**src/rtl/lsu_pkg.sv**
```systemverilog
// Shared Buceros definitions for the memory-access stage: funct3 codes,
// exception causes, LSU state encoding and alignment helpers.
package lsu_pkg;

  localparam logic [2:0] F3_LB  = 3'b000;
  localparam logic [2:0] F3_LH  = 3'b001;
  localparam logic [2:0] F3_LW  = 3'b010;
  localparam logic [2:0] F3_LBU = 3'b100;
  localparam logic [2:0] F3_LHU = 3'b101;
  localparam logic [2:0] F3_SB  = 3'b000;
  localparam logic [2:0] F3_SH  = 3'b001;
  localparam logic [2:0] F3_SW  = 3'b010;

  localparam logic [1:0] CAUSE_NONE = 2'b00;
  localparam logic [1:0] CAUSE_LD   = 2'b01;
  localparam logic [1:0] CAUSE_ST   = 2'b10;
  localparam logic [1:0] CAUSE_TMO  = 2'b11;

  typedef enum logic {S_IDLE, S_BUSY} lsu_state_e;

  // Illegal encodings fold into "misaligned" so one path handles both.
  function automatic logic ld_bad(input logic [2:0] f3, input logic [1:0] off);
    case (f3)
      F3_LB, F3_LBU: ld_bad = 1'b0;
      F3_LH, F3_LHU: ld_bad = off[0];
      F3_LW:         ld_bad = (off != 2'b00);
      default:       ld_bad = 1'b1;
    endcase
  endfunction

  function automatic logic st_bad(input logic [2:0] f3, input logic [1:0] off);
    case (f3)
      F3_SB:   st_bad = 1'b0;
      F3_SH:   st_bad = off[0];
      F3_SW:   st_bad = (off != 2'b00);
      default: st_bad = 1'b1;
    endcase
  endfunction

endpackage

```
**src/rtl/lsu_align.sv**
```systemverilog
// Byte-lane steering: store replication/strobes and load lane select/extend.
module lsu_align
  import lsu_pkg::*;
(
  input  logic [2:0]  st_f3_i,
  input  logic [1:0]  st_off_i,
  input  logic [31:0] st_data_i,
  output logic [31:0] st_wdata_o,
  output logic [3:0]  st_wstrb_o,
  input  logic [2:0]  ld_f3_i,
  input  logic [1:0]  ld_off_i,
  input  logic [31:0] rdata_i,
  output logic [31:0] ld_data_o
);

  logic [7:0]  ld_b;
  logic [15:0] ld_h;

  always_comb begin
    st_wdata_o = st_data_i;
    st_wstrb_o = 4'b0000;
    case (st_f3_i)
      F3_SB: begin
        st_wdata_o = {4{st_data_i[7:0]}};
        st_wstrb_o = 4'b0001 << st_off_i;
      end
      F3_SH: begin
        st_wdata_o = {2{st_data_i[15:0]}};
        st_wstrb_o = 4'b0011 << {st_off_i[1], 1'b0};
      end
      F3_SW:   st_wstrb_o = 4'b1111;
      default: st_wstrb_o = 4'b0000;
    endcase
  end

  always_comb begin
    case (ld_off_i)
      2'd0:    ld_b = rdata_i[7:0];
      2'd1:    ld_b = rdata_i[15:8];
      2'd2:    ld_b = rdata_i[23:16];
      default: ld_b = rdata_i[31:24];
    endcase
    ld_h = ld_off_i[1] ? rdata_i[31:16] : rdata_i[15:0];
    case (ld_f3_i)
      F3_LB:   ld_data_o = {{24{ld_b[7]}}, ld_b};
      F3_LBU:  ld_data_o = {24'b0, ld_b};
      F3_LH:   ld_data_o = {{16{ld_h[15]}}, ld_h};
      F3_LHU:  ld_data_o = {16'b0, ld_h};
      default: ld_data_o = rdata_i;
    endcase
  end

endmodule

```
**src/rtl/lsu.sv**
```systemverilog
// Buceros memory-access stage: one req/ack bus transaction per load/store,
// stalls upstream while outstanding, registered writeback and exceptions.
module lsu
  import lsu_pkg::*;
#(
  parameter int ADDR_W  = 32,
  parameter int DATA_W  = 32,
  parameter int TIMEOUT = 255
) (
  input  logic              clk,
  input  logic              rst,
  input  logic              rmem_en_i,
  input  logic              wmem_en_i,
  input  logic [ADDR_W-1:0] mem_addr_i,
  input  logic [2:0]        funct3_i,
  input  logic              wreg_en_i,
  input  logic [4:0]        wreg_addr_i,
  input  logic [DATA_W-1:0] wreg_data_i,
  output logic              stall_o,
  output logic              dbus_req_o,
  output logic              dbus_we_o,
  output logic [ADDR_W-1:0] dbus_addr_o,
  output logic [DATA_W-1:0] dbus_wdata_o,
  output logic [3:0]        dbus_wstrb_o,
  input  logic              dbus_ack_i,
  input  logic [DATA_W-1:0] dbus_rdata_i,
  output logic              wb_wreg_en_o,
  output logic [4:0]        wb_wreg_addr_o,
  output logic [DATA_W-1:0] wb_wreg_data_o,
  output logic              exc_o,
  output logic [1:0]        exc_cause_o
);

  localparam int CNT_W = (TIMEOUT > 1) ? $clog2(TIMEOUT + 1) : 1;
  localparam logic [CNT_W-1:0] CNT_LAST = CNT_W'(TIMEOUT - 1);

  lsu_state_e        state_q;
  logic [CNT_W-1:0]  cnt_q;
  logic              req_q, we_q;
  logic [ADDR_W-1:0] addr_q;
  logic [DATA_W-1:0] wdata_q;
  logic [3:0]        wstrb_q;
  logic [2:0]        f3_q;
  logic [1:0]        off_q;
  logic              rd_en_q;
  logic [4:0]        rd_addr_q;
  logic              wb_en_q;
  logic [4:0]        wb_addr_q;
  logic [DATA_W-1:0] wb_data_q;
  logic              exc_q;
  logic [1:0]        cause_q;

  logic              mem_op, bad_op;
  logic [DATA_W-1:0] st_wdata, ld_data;
  logic [3:0]        st_wstrb;

  assign mem_op = rmem_en_i | wmem_en_i;
  assign bad_op = (rmem_en_i & wmem_en_i)
                | (rmem_en_i & ld_bad(funct3_i, mem_addr_i[1:0]))
                | (wmem_en_i & st_bad(funct3_i, mem_addr_i[1:0]));

  lsu_align u_align (
    .st_f3_i    (funct3_i),
    .st_off_i   (mem_addr_i[1:0]),
    .st_data_i  (wreg_data_i),
    .st_wdata_o (st_wdata),
    .st_wstrb_o (st_wstrb),
    .ld_f3_i    (f3_q),
    .ld_off_i   (off_q),
    .rdata_i    (dbus_rdata_i),
    .ld_data_o  (ld_data)
  );

  always_comb begin
    stall_o = 1'b0;
    if (state_q == S_BUSY) stall_o = ~dbus_ack_i;
    else                   stall_o = mem_op & ~bad_op;
  end

  always_ff @(posedge clk) begin
    if (rst) begin
      state_q   <= S_IDLE;
      cnt_q     <= '0;
      req_q     <= 1'b0;
      we_q      <= 1'b0;
      addr_q    <= '0;
      wdata_q   <= '0;
      wstrb_q   <= '0;
      f3_q      <= '0;
      off_q     <= '0;
      rd_en_q   <= 1'b0;
      rd_addr_q <= '0;
      wb_en_q   <= 1'b0;
      wb_addr_q <= '0;
      wb_data_q <= '0;
      exc_q     <= 1'b0;
      cause_q   <= CAUSE_NONE;
    end else begin
      wb_en_q <= 1'b0;
      exc_q   <= 1'b0;
      cause_q <= CAUSE_NONE;
      case (state_q)
        S_IDLE: begin
          if (mem_op && bad_op) begin
            exc_q   <= 1'b1;
            cause_q <= wmem_en_i ? CAUSE_ST : CAUSE_LD;
          end else if (mem_op) begin
            state_q   <= S_BUSY;
            cnt_q     <= '0;
            req_q     <= 1'b1;
            we_q      <= wmem_en_i;
            addr_q    <= {mem_addr_i[ADDR_W-1:2], 2'b00};
            wdata_q   <= st_wdata;
            wstrb_q   <= wmem_en_i ? st_wstrb : 4'b0000;
            f3_q      <= funct3_i;
            off_q     <= mem_addr_i[1:0];
            rd_en_q   <= wreg_en_i & rmem_en_i;
            rd_addr_q <= wreg_addr_i;
          end else begin
            wb_en_q   <= wreg_en_i;
            wb_addr_q <= wreg_addr_i;
            wb_data_q <= wreg_data_i;
          end
        end
        S_BUSY: begin
          // Ack takes priority over an expiring timeout in the same cycle.
          if (dbus_ack_i) begin
            state_q <= S_IDLE;
            req_q   <= 1'b0;
            cnt_q   <= '0;
            if (!we_q) begin
              wb_en_q   <= rd_en_q;
              wb_addr_q <= rd_addr_q;
              wb_data_q <= ld_data;
            end
          end else if (TIMEOUT != 0 && cnt_q == CNT_LAST) begin
            state_q <= S_IDLE;
            req_q   <= 1'b0;
            cnt_q   <= '0;
            exc_q   <= 1'b1;
            cause_q <= CAUSE_TMO;
          end else begin
            cnt_q <= cnt_q + 1'b1;
          end
        end
        default: state_q <= S_IDLE;
      endcase
    end
  end

  assign dbus_req_o     = req_q;
  assign dbus_we_o      = we_q;
  assign dbus_addr_o    = addr_q;
  assign dbus_wdata_o   = wdata_q;
  assign dbus_wstrb_o   = wstrb_q;
  assign wb_wreg_en_o   = wb_en_q;
  assign wb_wreg_addr_o = wb_addr_q;
  assign wb_wreg_data_o = wb_data_q;
  assign exc_o          = exc_q;
  assign exc_cause_o    = cause_q;

endmodule

```
**config.mk**
```make
export PLATFORM = ihp-sg13g2
export DESIGN_NAME = lsu
export DESIGN_NICKNAME = d
export VERILOG_FILES = /design/src/rtl/lsu_pkg.sv /design/src/rtl/lsu_align.sv /design/src/rtl/lsu.sv
export SDC_FILE = /design/constraint.sdc
export NUM_CORES = 1
export LEC_CHECK = 0
export ABC_CLOCK_PERIOD_IN_PS = 1960
export CAP_MARGIN = 20
export CORE_AREA = 20 20 150 185
export DETAILED_ROUTE_END_ITERATION = 10
export DIE_AREA = 0 0 170 205
export DONT_BUFFER_PORTS = 1
export GPL_ROUTABILITY_DRIVEN = 0
export PLACE_DENSITY = 0.82
export SYNTH_ARGS = -nofsm -noshare
export SYNTH_HDL_FRONTEND = slang
export SYNTH_SLANG_ARGS = --single-unit
```
**constraint.sdc**
```tcl
create_clock -name clk -period 1.96 [get_ports clk]
set_input_delay 0.588 -clock clk [delete_from_list [all_inputs] [get_ports clk]]
set_output_delay 0.588 -clock clk [all_outputs]
set_load 0.01 [all_outputs]
```
* After elaboration in Yosys (flattened, before gate mapping)
Cells that the tools add are included.
** Word-level totals
- Flip-flop bits (word level) :: 129
- Input bits :: 110
- Word-level logic and storage cells :: 106
** Cells by class
- Add/sub/neg operators :: 1
- Equality and inequality tests :: 16
- Shift-type cells :: 2
- Muxes and demuxes :: 48
- Bitwise gates (word level) :: 12
- Reductions and logical operators :: 11
** Operators with widths (number)
- $mux W32 :: 4
- $pmux W32 S2 :: 2
- $pmux W32 S4 :: 1
- $mux W8 :: 4
- $pmux W8 S3 :: 1
- $mux W5 :: 4
- $mux W1 :: 16
- $mux W16 :: 1
- $pmux W8 S2 :: 1
- $eq A3 B3 Y1 const B :: 4
- $pmux W4 S3 :: 1
- $ne A2 B2 Y1 const B :: 5
- $pmux W5 S2 :: 1
- $add A8 B1 Y8 const B :: 1
- $eq A8 B8 Y1 const B :: 1
- $mux W2 :: 4
- $pmux W1 S2 :: 4
- $eq A3 B1 Y1 const B :: 2
- $logic_not A3 Y1 :: 2
- $pmux W1 S3 :: 2
- $reduce_and A3 Y1 :: 2
- $and A1 B1 Y1 :: 5
- $mux W4 :: 1
- $not A1 Y1 :: 4
- 14 further kinds :: 17

* Logic depth before layout (Yosys ltp)
Gate-level depths: netlist (run 1).
- Depth in word-level cells :: 9
- Gate-level depth with buffers :: 9
- Mapped depth without buffers :: 5

* Modules after synthesis
A second synthesis (run 1) with hierarchy kept.
** Second synthesis, totals
- Cell total of the unflattened synthesis :: 898
- Area total of the unflattened synthesis :: 14226.3 µm²
** Modules (own cells, without submodules)
- lsu :: instances 1, cells an instance 683, area each 11984.1 µm², seq. area each 6319.6 µm²
- lsu_align :: instances 1, cells an instance 215, area each 2242.3 µm², seq. area each 0.0 µm²

* Worst setup path before layout (run 1)
Ideal clock, no wire load.
- Path kind :: input-to-output
- From :: in funct3_i[0]
- To :: out stall_o
- Arrival time :: 1283 ps
- Required time :: 1372 ps
- Slack :: 89 ps
- Cell stages on the path :: 7
- Path through :: buf_16 > o21ai_1 > nand2_2 > or3_1 > buf_4 > buf_4 > nand2_1
** On the way
- Word-level cells in the longest chain between the ends :: 9
- Elaborated cells between the ends (all ways) :: 16
- Those cells by class :: eq/ne (4); mux (3); bitwise (6); reduce/logical (3)
** Ends and longest elaborated chain
- start: declaration :: RTL line lsu.sv:15 : input logic [2:0] funct3_i,
- $eq A3 B3 Y1, or another cell as far along :: RTL line lsu_pkg.sv:23 : case (f3)
- $reduce_or A2 Y1 :: RTL line lsu_pkg.sv:23
- $pmux W1 S3 :: RTL line lsu_pkg.sv:23
- $and A1 B1 Y1 :: RTL line lsu.sv:59 : | (rmem_en_i & ld_bad(funct3_i, mem_addr_i[1:0]))
- $or A1 B1 Y1 :: RTL line lsu.sv:59
- $or A1 B1 Y1 * :: RTL line lsu.sv:60 : | (wmem_en_i & st_bad(funct3_i, mem_addr_i[1:0]));
- $not A1 Y1 * :: RTL line lsu.sv:77 : else stall_o = mem_op & ~bad_op;
- $and A1 B1 Y1 * :: RTL line lsu.sv:77
- $mux W1 * :: RTL line lsu.sv:76 : if (state_q == S_BUSY) stall_o = ~dbus_ack_i;
- end: declaration :: RTL line lsu.sv:19 : output logic stall_o,
Every way passes the cells marked *; elsewhere a longest branch is shown, timed or not.

* Final worst setup path (run 1)
Same ends and word-level chain as after synthesis.

==> flow_summary.json, run 1 <==
{
  "max-clock-path-buffers": 3,
  "postCtsResizedCells": 0,
  "endpoint_with_the_worst_hold_slack": "rd_addr_q[0]",
  "fp.dieH_um": 205,
  "num_io_pins": 222,
  "numPortBuffers": 0,
  "timing.rr.start": "off_q[1]",
  "layout_worst_path_cycle_share_pct": 89.45,
  "multi_input_area_um2": 5556,
  "reg_power_share_pct": 50.4,
  "clk_latency_ns": 0.36,
  "flop_to_flop_setup_slack_ns": 0.45,
  "p_comb_share_pct": 5.0,
  "criticalPathCategory": "in2out",
  "post_layout_nonfiller_instances": 989,
  "cts.reportedPaths.clkPinSlew_ns": 0.02,
  "timing.critical_path.required_ns": 1.37,
  "final_layout_size_suffix_gt1_share_pct": 6.269,
  "violations": "max-fanout violations",
  "fillerInstances": 883,
  "numPlacedInstances": 939,
  "run_status": "finished with violations",
  "grt_busiest_layer": "Metal2",
  "worst_setup_path_start_kind": "input pin",
  "clock-sinks": 129,
  "fp-row-count": 42,
  "grt_setup_unrepaired": "no",
  "finClkSkew_ns": 0.005227,
  "r2r_cells": 6,
  "holdWs_ns": 0.2957,
  "tritoncts": "built",
  "dr.pass1.iters": 4,
  "drv_fanout": 1,
  "initial_utilization_pct": 63.02,
  "post_synth_main_area_contributors": "sg13g2_dfrbpq_1 49%, sg13g2_nand2_1 8.7%, sg13g2_a21oi_1 6.7%",
  "maxSlewHeadroom_pct": 85.72,
  "max_slew.worst_pin.slew_ns": 0.3581,
  "power_mw": 7.585,
  "design.core.area_um2": 20580,
  "clock_power_share_pct": 44.6,
  "gr-usage-metal2_pct": 30.16,
  "largest_net_degree_at_the_start_of_global_routing": 138,
  "grt_first_pass_wirelength_um": 46510,
  "mappedNetlistArea_um2": 12970,
  "floorplan.die.width_um": 170,
  "cts_hold_buffers": 0,
  "grt_overflow_total": 0,
  "grt_antenna_before_repair": 0,
  "synth-seq-cells": 129,
  "arrival_time_of_the_worst_setup_path_ns": 1.17,
  "detailed_place_hpwl_um": 25350,
  "dpl_worst_slack_ns": 0.1552,
  "tritoncts.num_buffers": 49,
  "timing.hold.worst.class": "reg2reg",
  "grt.total_usage_pct": 12.12,
  "timing.hold.worst.start": "rd_addr_q[0]",
  "drt-initial-drc-count": 458,
  "antenna_cells": 0,
  "syn-instance-count": 818,
  "fin_tns_setup_ns": 0,
  "maxCapViolations": 0,
  "final_report_hold_violation_count": 0,
  "worstReg2RegEnd": "wb_wreg_data_o[9]",
  "drt_drc_violations_left": 0,
  "ys_warn_count": 1,
  "antenna_left": 0,
  "setup.worst_path.end_class": "primary output",
  "min_period_ns": 1.753,
  "ir_worst_vdd_v": 0.007193,
  "ys.flop_type": "sg13g2_dfrbpq_1",
  "largest_fanout_of_any_net_on_the_critical_path": 27,
  "number_of_well_taps": 0,
  "synthDistinctLibCells": 34,
  "grt_pass1_vias": 6096,
  "power.density_cell_area_nw_per_um2": 507.8,
  "switching_share_pct": 17.09,
  "globalRoutemetal3Util_pct": 18.76,
  "globalRoutemetal4Util_pct": 0.9404,
  "max_clock_freq_mhz": 570.4,
  "setup-violations-final": 0,
  "ctsHtreeMaxLevel": 5,
  "design.die.area_um2": 34850,
  "synthDominantCellAreaShare_pct": 48.74,
  "sequential_cell_area_um2": 6320,
  "post_synth.cell_area_avg_um2": 15.85,
  "p_sw_mw": 1.296,
  "syn_to_final_growth_pct": 15.21,
  "vias_per_cell": 6.491,
  "internal-power_mw": 6.288,
  "worst_hold_stages": 2,
  "clock_tree.root_cell": "sg13g2_buf_8",
  "layout.nets": 1100,
  "post-cts-setup-buffer-count": 0,
  "report.final.slew_viol_count": 0,
  "leakage_power_of_the_design_nw": 449.1,
  "route.final.wire_length_um": 31720,
  "via_count": 6420,
  "synth.yosys.seq_area_share_pct": 48.74,
  "setup_ws_ns": 0.2067,
  "detail_route.wl_per_cell_um": 32.07,
  "yosysTopAreaCell": "sg13g2_dfrbpq_1"
}
==> how the worst max path moves through the flow <==
stage,depth (start not counted),slack (ns),startpoint,to
2_1_floorplan,7,0.09,funct3_i[0],stall_o
3_3_place_gp,7,0.26,funct3_i[0],dbus_addr_o[9]
3_5_place_dp,8,0.16,funct3_i[0],dbus_wdata_o[23]
4_1_cts,4,0.20,funct3_i[0],stall_o
5_1_grt,4,0.14,funct3_i[0],stall_o
6_report,4,0.21,funct3_i[0],stall_o
==> area by class of cell <==
cell class | count | area share (%)
Clock inverter | 1 | 0.03644
Timing Repair Buffer | 66 | 3.364
Sequential cell | 129 | 42.31
Clock buffer | 49 | 10.07
Inverter | 18 | 0.6680
Multi-Input combinational cell | 595 | 37.19
Tie cell | 131 | 6.365
==> cell families after synthesis <==
kind of cell | share of synthesized area (%)
xor gates and xnor gates | 0.1120
other | 0.1120
buffers and inverters | 8.299
muxes | 3.359
DFF | 48.74
and+or+nand+nor | 23.16
AOI/OAI and AO/OA | 16.22
==> layout by cell type, fill, tap and decap left out, drive strengths merged <==
cell type    n
a21o        17
a21oi       97
a221oi      33
a22oi        8
and2         3
and4         1
buf        115
dfrbpq     129
inv         19
mux2        24
nand2      156
nand2b       8
nand3       16
nand3b      11
nand4        3
nor2        91
nor2b       23
nor3        37
nor4         3
o21ai       48
or2          4
or3         11
tiehi      129
tielo        2
xor2         1
==> through the flow <==
| stage | instance area, um^2 | util [%] |
|---|---|---|
| after global placement | 13430 | 65.26 |
| after floorplan | 13900 | - |
| after global routing | 14940 | 72.60 |
| after CTS | 14940 | 72.60 |
| final | 14940 | 72.60 |
| after detailed placement | 13430 | 65.26 |
==> metal layers <==
metal / up-vias / wire (um)
Metal5: - / 0
Metal4: 0 / 1751
Metal3: 233 / 14280
Metal2: 3061 / 15680
Metal1: 3126 / -
==> state kept, by name, summed over array words and instances, names as in the netlist <==
| register | count |
|---|---|
| cnt_q | 8 |
| dbus_addr_o | 30 |
| dbus_req_o | 1 |
| dbus_wdata_o | 32 |
| dbus_we_o | 1 |
| dbus_wstrb_o | 4 |
| exc_cause_o | 2 |
| exc_o | 1 |
| f3_q | 3 |
| off_q | 2 |
| rd_addr_q | 5 |
| rd_en_q | 1 |
| state_q | 1 |
| wb_wreg_addr_o | 5 |
| wb_wreg_data_o | 32 |
| wb_wreg_en_o | 1 |
==> cells in the mapped netlist (3+ instances only) <==
cell and count:
sg13g2_inv_1 17, sg13g2_nand3_1 16, sg13g2_nor2_1 87, sg13g2_nand2b_1 8, sg13g2_o21ai_1 48, sg13g2_nand2_1 155
sg13g2_buf_4 11, sg13g2_nor3_1 36, sg13g2_mux2_1 24, sg13g2_a221oi_1 33, sg13g2_nand3b_1 11, sg13g2_a22oi_1 8
sg13g2_or2_1 4, sg13g2_a21o_1 17, sg13g2_buf_16 5, sg13g2_nor2_2 4, sg13g2_or3_1 11, sg13g2_and2_1 3
sg13g2_buf_1 37, sg13g2_dfrbpq_1 129, sg13g2_nand4_1 3, sg13g2_nor4_1 3, sg13g2_a21oi_1 96, sg13g2_buf_2 12
sg13g2_buf_8 9, sg13g2_nor2b_1 23
==> worst max-delay path: stages <==
cell	delay, ns
sg13g2_o21ai_1	0.17
sg13g2_nand2_2	0.13
sg13g2_or3_1	0.19
sg13g2_nand2_1	0.08
==> power by group through the flow <==
stage | clock network, mW | registers, mW | logic, mW
2_1_floorplan | 0 | 3.81 | 0.363
3_3_place_gp | 0 | 3.85 | 0.348
3_5_place_dp | 0 | 3.85 | 0.362
4_1_cts | 3.39 | 3.82 | 0.367
5_1_grt | 3.52 | 3.83 | 0.421
6_report | 3.39 | 3.82 | 0.379
(Power assumes the default switching activity.)
==> run 2, diff against run 1 <==
PLACE_DENSITY = 0.88   (was 0.82)
==> flow_summary.json, run 2 (synthesis gave the netlist of run 1 again) <==
{
  "run_status": "finished with violations",
  "violations": "max-fanout violations",
  "num_io_pins": 222,
  "maxCapViolations": 0,
  "grt_first_pass_wirelength_um": 46620,
  "fp-row-count": 42,
  "drv_fanout": 1,
  "worstReg2RegEnd": "wb_wreg_data_o[22]",
  "postCtsResizedCells": 0,
  "layout_worst_path_cycle_share_pct": 92.56,
  "worst_setup_path_start_kind": "input pin",
  "holdWs_ns": 0.2941,
  "design.die.area_um2": 34850,
  "ctsHtreeMaxLevel": 5,
  "fp.dieH_um": 205,
  "grt_setup_unrepaired": "no",
  "drt-initial-drc-count": 484,
  "dr.pass1.iters": 5,
  "clock-sinks": 129,
  "tritoncts.num_buffers": 49,
  "finClkSkew_ns": 0.01268,
  "leakage_power_of_the_design_nw": 445.5,
  "p_sw_mw": 1.314,
  "antenna_left": 0,
  "clk_latency_ns": 0.37,
  "timing.rr.start": "state_q",
  "endpoint_with_the_worst_hold_slack": "cnt_q[1]",
  "clock_tree.root_cell": "sg13g2_buf_8",
  "timing.hold.worst.class": "in2reg",
  "power_mw": 7.607,
  "min_period_ns": 1.814,
  "most-common-layout-cells": "155 x sg13g2_nand2_1, 129 x sg13g2_dfrbpq_1, 129 x sg13g2_tiehi",
  "switching_share_pct": 17.27,
  "flop_to_flop_setup_slack_ns": 0.28,
  "grt_overflow_total": 0,
  "max_clock_freq_mhz": 551.2,
  "final_layout_size_suffix_gt1_share_pct": 6.883,
  "largest_fanout_of_any_net_on_the_critical_path": 27,
  "largest_net_degree_at_the_start_of_global_routing": 138,
  "internal-power_mw": 6.292,
  "number_of_well_taps": 0,
  "floorplan.die.width_um": 170,
  "layout.nets": 1099,
  "report.final.slew_viol_count": 0,
  "r2r_cells": 7,
  "criticalPathCategory": "in2out",
  "syn_to_final_growth_pct": 15.28,
  "detail_route.wl_per_cell_um": 32.34,
  "numPortBuffers": 0,
  "grt_pass1_vias": 6119,
  "post-cts-setup-buffer-count": 0,
  "initial_utilization_pct": 63.02,
  "reg_power_share_pct": 50.2,
  "final_report_hold_violation_count": 0,
  "route.final.wire_length_um": 31950,
  "power.density_cell_area_nw_per_um2": 508.9,
  "setup.worst_path.end_class": "primary output",
  "vias_per_cell": 6.558,
  "fillerInstances": 915,
  "clock_power_share_pct": 44.7,
  "design.core.area_um2": 20580,
  "grt_antenna_before_repair": 0,
  "grt.total_usage_pct": 12.24,
  "arrival_time_of_the_worst_setup_path_ns": 1.23,
  "timing.critical_path.required_ns": 1.37,
  "max_slew.worst_pin.slew_ns": 0.4607,
  "worst_hold_stages": 1,
  "ir_worst_vdd_v": 0.005715,
  "tritoncts": "built",
  "cts_hold_buffers": 0,
  "detailed_place_hpwl_um": 24570,
  "timing.hold.worst.start": "rst",
  "setup-violations-final": 0,
  "layout_commonest_cell": "sg13g2_nand2_1",
  "via_count": 6479,
  "p_comb_share_pct": 5.1,
  "fin_tns_setup_ns": 0,
  "antenna_cells": 0,
  "cts.reportedPaths.clkPinSlew_ns": 0.02,
  "drt_drc_violations_left": 0,
  "maxSlewHeadroom_pct": 81.63,
  "max-clock-path-buffers": 3
}
-- run 2: cell types whose count changed in the layout (fill, tap and decap cells not counted), sizes merged --
| cell | previous run | this run |
|---|---|---|
| buf | 115 | 114 |
-- run 2: power groups by stage --
| stage | Sequential (mW) | Clock, mW | Combinational (mW) |
|---|---|---|---|
| floorplan | 3.81 | 0 | 0.363 |
| global placement | 3.85 | 0 | 0.354 |
| detailed placement | 3.85 | 0 | 0.364 |
| CTS | 3.83 | 3.41 | 0.372 |
| global route | 3.83 | 3.55 | 0.427 |
| finish | 3.82 | 3.40 | 0.384 |
-- run 2: stage by stage --
stage	util (%)	worst slack (ns)	instance area, um^2	instances
floorplan	-	0.08891	13900	947
global placement	65.31	0.1660	13440	938
detailed placement	65.31	0.08937	13440	938
CTS	72.65	0.1310	14950	988
global route	72.65	0.07402	14950	988
finish	72.65	0.1459	14950	988
-- run 2: per-layer routing --
metal | track usage (%) | vias to the layer above | wire length (um)
Metal2 | 30.88 | 3036 | 15250
Metal1 | - | 3118 | -
Metal4 | 0.7576 | 10 | 2319
Metal3 | 18.79 | 315 | 14290
Metal5 | 0 | - | 87
-- run 2: worst max path at each step --
stage / start / to / cells after the start
4_1_cts: funct3_i[0] / stall_o / 4
3_5_place_dp: funct3_i[0] / dbus_addr_o[17] / 8
5_1_grt: funct3_i[0] / stall_o / 4
6_report: funct3_i[0] / stall_o / 4
3_3_place_gp: funct3_i[0] / dbus_addr_o[21] / 8
2_1_floorplan: funct3_i[0] / stall_o / 7
-- run 2: critical path, cell delays in order --
cell	delay (ns)
sg13g2_o21ai_1	0.17
sg13g2_nand2_2	0.13
sg13g2_or3_1	0.24
sg13g2_nand2_1	0.10
-- run 2: cell type report --
type	count	area (um^2)	area share (%)
multi-input cells	595	5556	37.17
inverters	18	99.79	0.6676
repair buffers	65	511.7	3.423
flip-flops and latches	129	6320	42.28
clock inverters	1	5.443	0.03642
clock buffers	49	1504	10.06
tie cells	131	950.7	6.361
==> run 3, diff against run 2 <==
==> constraint.sdc (replaced) <==
create_clock -name clk -period 1.96 [get_ports clk]
set_input_delay 0.196 -clock clk [delete_from_list [all_inputs] [get_ports clk]]
set_output_delay 0.196 -clock clk [all_outputs]
set_load 0.01 [all_outputs]
==> flow_summary.json, run 3 (synthesis gave the netlist of run 1 again) <==
{
  "cts.reportedPaths.clkPinSlew_ns": 0.03,
  "detail_route.wl_per_cell_um": 34.33,
  "detailed_place_hpwl_um": 24480,
  "family_of_cells_with_the_greatest_summed_delay_on_the_critical_path": "buffers and inverters",
  "setup.worst_path.end_class": "register",
  "tritoncts.num_buffers": 49,
  "drt-initial-drc-count": 636,
  "grt_first_pass_wirelength_um": 53810,
  "grt_antenna_before_repair": 0,
  "largest_net_degree_at_the_start_of_global_routing": 68,
  "worst_setup_path_start_kind": "register",
  "antenna_cells": 0,
  "numPortBuffers": 0,
  "criticalPathCategory": "reg2reg",
  "route.metal3.wl_um": 16240,
  "timing.hold.worst.class": "in2reg",
  "dr.pass1.iters": 5,
  "layout_commonest_cell": "sg13g2_nand2_1",
  "clock-sinks": 129,
  "vias_per_cell": 6.544,
  "ctsHtreeMaxLevel": 5,
  "design.die.area_um2": 34850,
  "tritoncts": "built",
  "most-common-layout-cells": "155 x sg13g2_nand2_1, 129 x sg13g2_dfrbpq_1, 129 x sg13g2_tiehi",
  "run_status": "finished with violations",
  "max-clock-path-buffers": 3,
  "syn_to_final_growth_pct": 28.98,
  "timing.critical_path.mode_cell": "sg13g2_buf_1",
  "layout.nets": 1215,
  "report.final.slew_viol_count": 0,
  "num_io_pins": 222,
  "postCtsResizedCells": 0,
  "floorplan.die.width_um": 170,
  "arrival_time_of_the_worst_setup_path_ns": 2.12,
  "max_slew.worst_pin.slew_ns": 0.4522,
  "clock_tree.root_cell": "sg13g2_buf_8",
  "min_period_ns": 1.869,
  "grt.total_usage_pct": 14.12,
  "fillerInstances": 736,
  "fin_tns_setup_ns": 0,
  "route.final.wire_length_um": 37900,
  "power_mw": 7.791,
  "power.density_cell_area_nw_per_um2": 465.9,
  "via_count": 7225,
  "largest_fanout_of_any_net_on_the_critical_path": 8,
  "final_report_hold_violation_count": 1,
  "initial_utilization_pct": 63.02,
  "timing.critical_path.buf_inv": 5,
  "drv_fanout": 1,
  "layout_worst_path_cycle_share_pct": 95.38,
  "violations": "negative hold slack, max-fanout violations",
  "drt_drc_violations_left": 0,
  "leakage_power_of_the_design_nw": 382.2,
  "top_signal_layer_used": "Metal5",
  "final_layout_size_suffix_gt1_share_pct": 5.344,
  "clk_latency_ns": 0.36,
  "number_of_well_taps": 0,
  "metal4_wirelength_um": 3835,
  "timing.critical_path.slowest_stage_cell": "sg13g2_dlygate4sd3_1",
  "metal2Wirelength_um": 17750,
  "design.core.area_um2": 20580,
  "maxSlewHeadroom_pct": 81.97,
  "grt_overflow_total": 0,
  "fp-row-count": 42,
  "grt_pass1_vias": 6831,
  "holdWs_ns": -0.002435,
  "max_clock_freq_mhz": 534.9,
  "setup-violations-final": 0,
  "worst_path_largest_cell_delay_ns": 0.40,
  "finClkSkew_ns": 0.01015,
  "ir_worst_vdd_v": 0.008833,
  "path_cells": "buf_1, inv_2, nor3_1, nor2_1, buf_1, buf_1, nand2_1, a221oi_1, dlygate4sd3_1",
  "maxCapViolations": 0,
  "antenna_left": 0,
  "fp.dieH_um": 205,
  "grt_setup_unrepaired": "no",
  "timing.critical_path.required_ns": 2.21
}
==> run 3: through the flow <==
step	instances	cell area, um^2	hold slack, ns	worst slack (ns)	util [%]
floorplan	947	13900	0.2742	0.8403	-
global placement	934	13370	0.2864	0.4803	64.99
detailed placement	934	13370	0.2918	0.4290	64.99
CTS	1091	16630	0.005552	0.1323	80.82
global route	1104	16720	0.004032	0.01199	81.28
finish	1104	16720	-0.002435	0.09053	81.28
==> run 3: what timing repair did <==
action / CTS / global route
endpoints found under the hold margin: 102 / 0
hold buffers: 107 / 0
setup buffers: 0 / 0
==> run 3: final cells by class <==
| class | instances | area [um^2] | share of cell area (%) |
|---|---|---|---|
| flip-flops and latches | 129 | 6320 | 37.79 |
| multi-input cells | 595 | 5556 | 33.22 |
| repair buffers | 181 | 2288 | 13.68 |
| clock buffers | 49 | 1504 | 8.994 |
| tie cells | 131 | 950.7 | 5.685 |
| inverters | 18 | 99.79 | 0.5967 |
| clock inverters | 1 | 5.443 | 0.03255 |
==> run 3: final timing paths <==
path,cells after the start,slack [ns],to,start
max,9,0.09,wb_wreg_data_o[24],state_q
min,2,-0.002,wb_wreg_data_o[15],rst
max reg2reg,9,0.09,wb_wreg_data_o[24],state_q
min reg2reg,2,0.30,f3_q[2],f3_q[2]
==> run 3: power breakdown <==
part,switching [mW],internal (mW)
clock,1.01,2.42
sequential,0.0980,3.73
combinational,0.290,0.251
total,1.40,6.39
==> run 3: per-layer routing <==
layer | GRT usage, % | vias up
Metal1 | - | 3351
Metal3 | 20.61 | 447
Metal4 | 1.868 | 9
Metal5 | 0 | -
Metal2 | 36.00 | 3418
==> run 3: worst register-to-register path, stage by stage (launching register included) <==
cell and delay [ns]:
sg13g2_dfrbpq_1 0.21, sg13g2_buf_1 0.16, sg13g2_inv_2 0.09, sg13g2_nor3_1 0.06
sg13g2_nor2_1 0.23, sg13g2_buf_1 0.20, sg13g2_buf_1 0.21, sg13g2_nand2_1 0.09
sg13g2_a221oi_1 0.13, sg13g2_dlygate4sd3_1 0.40
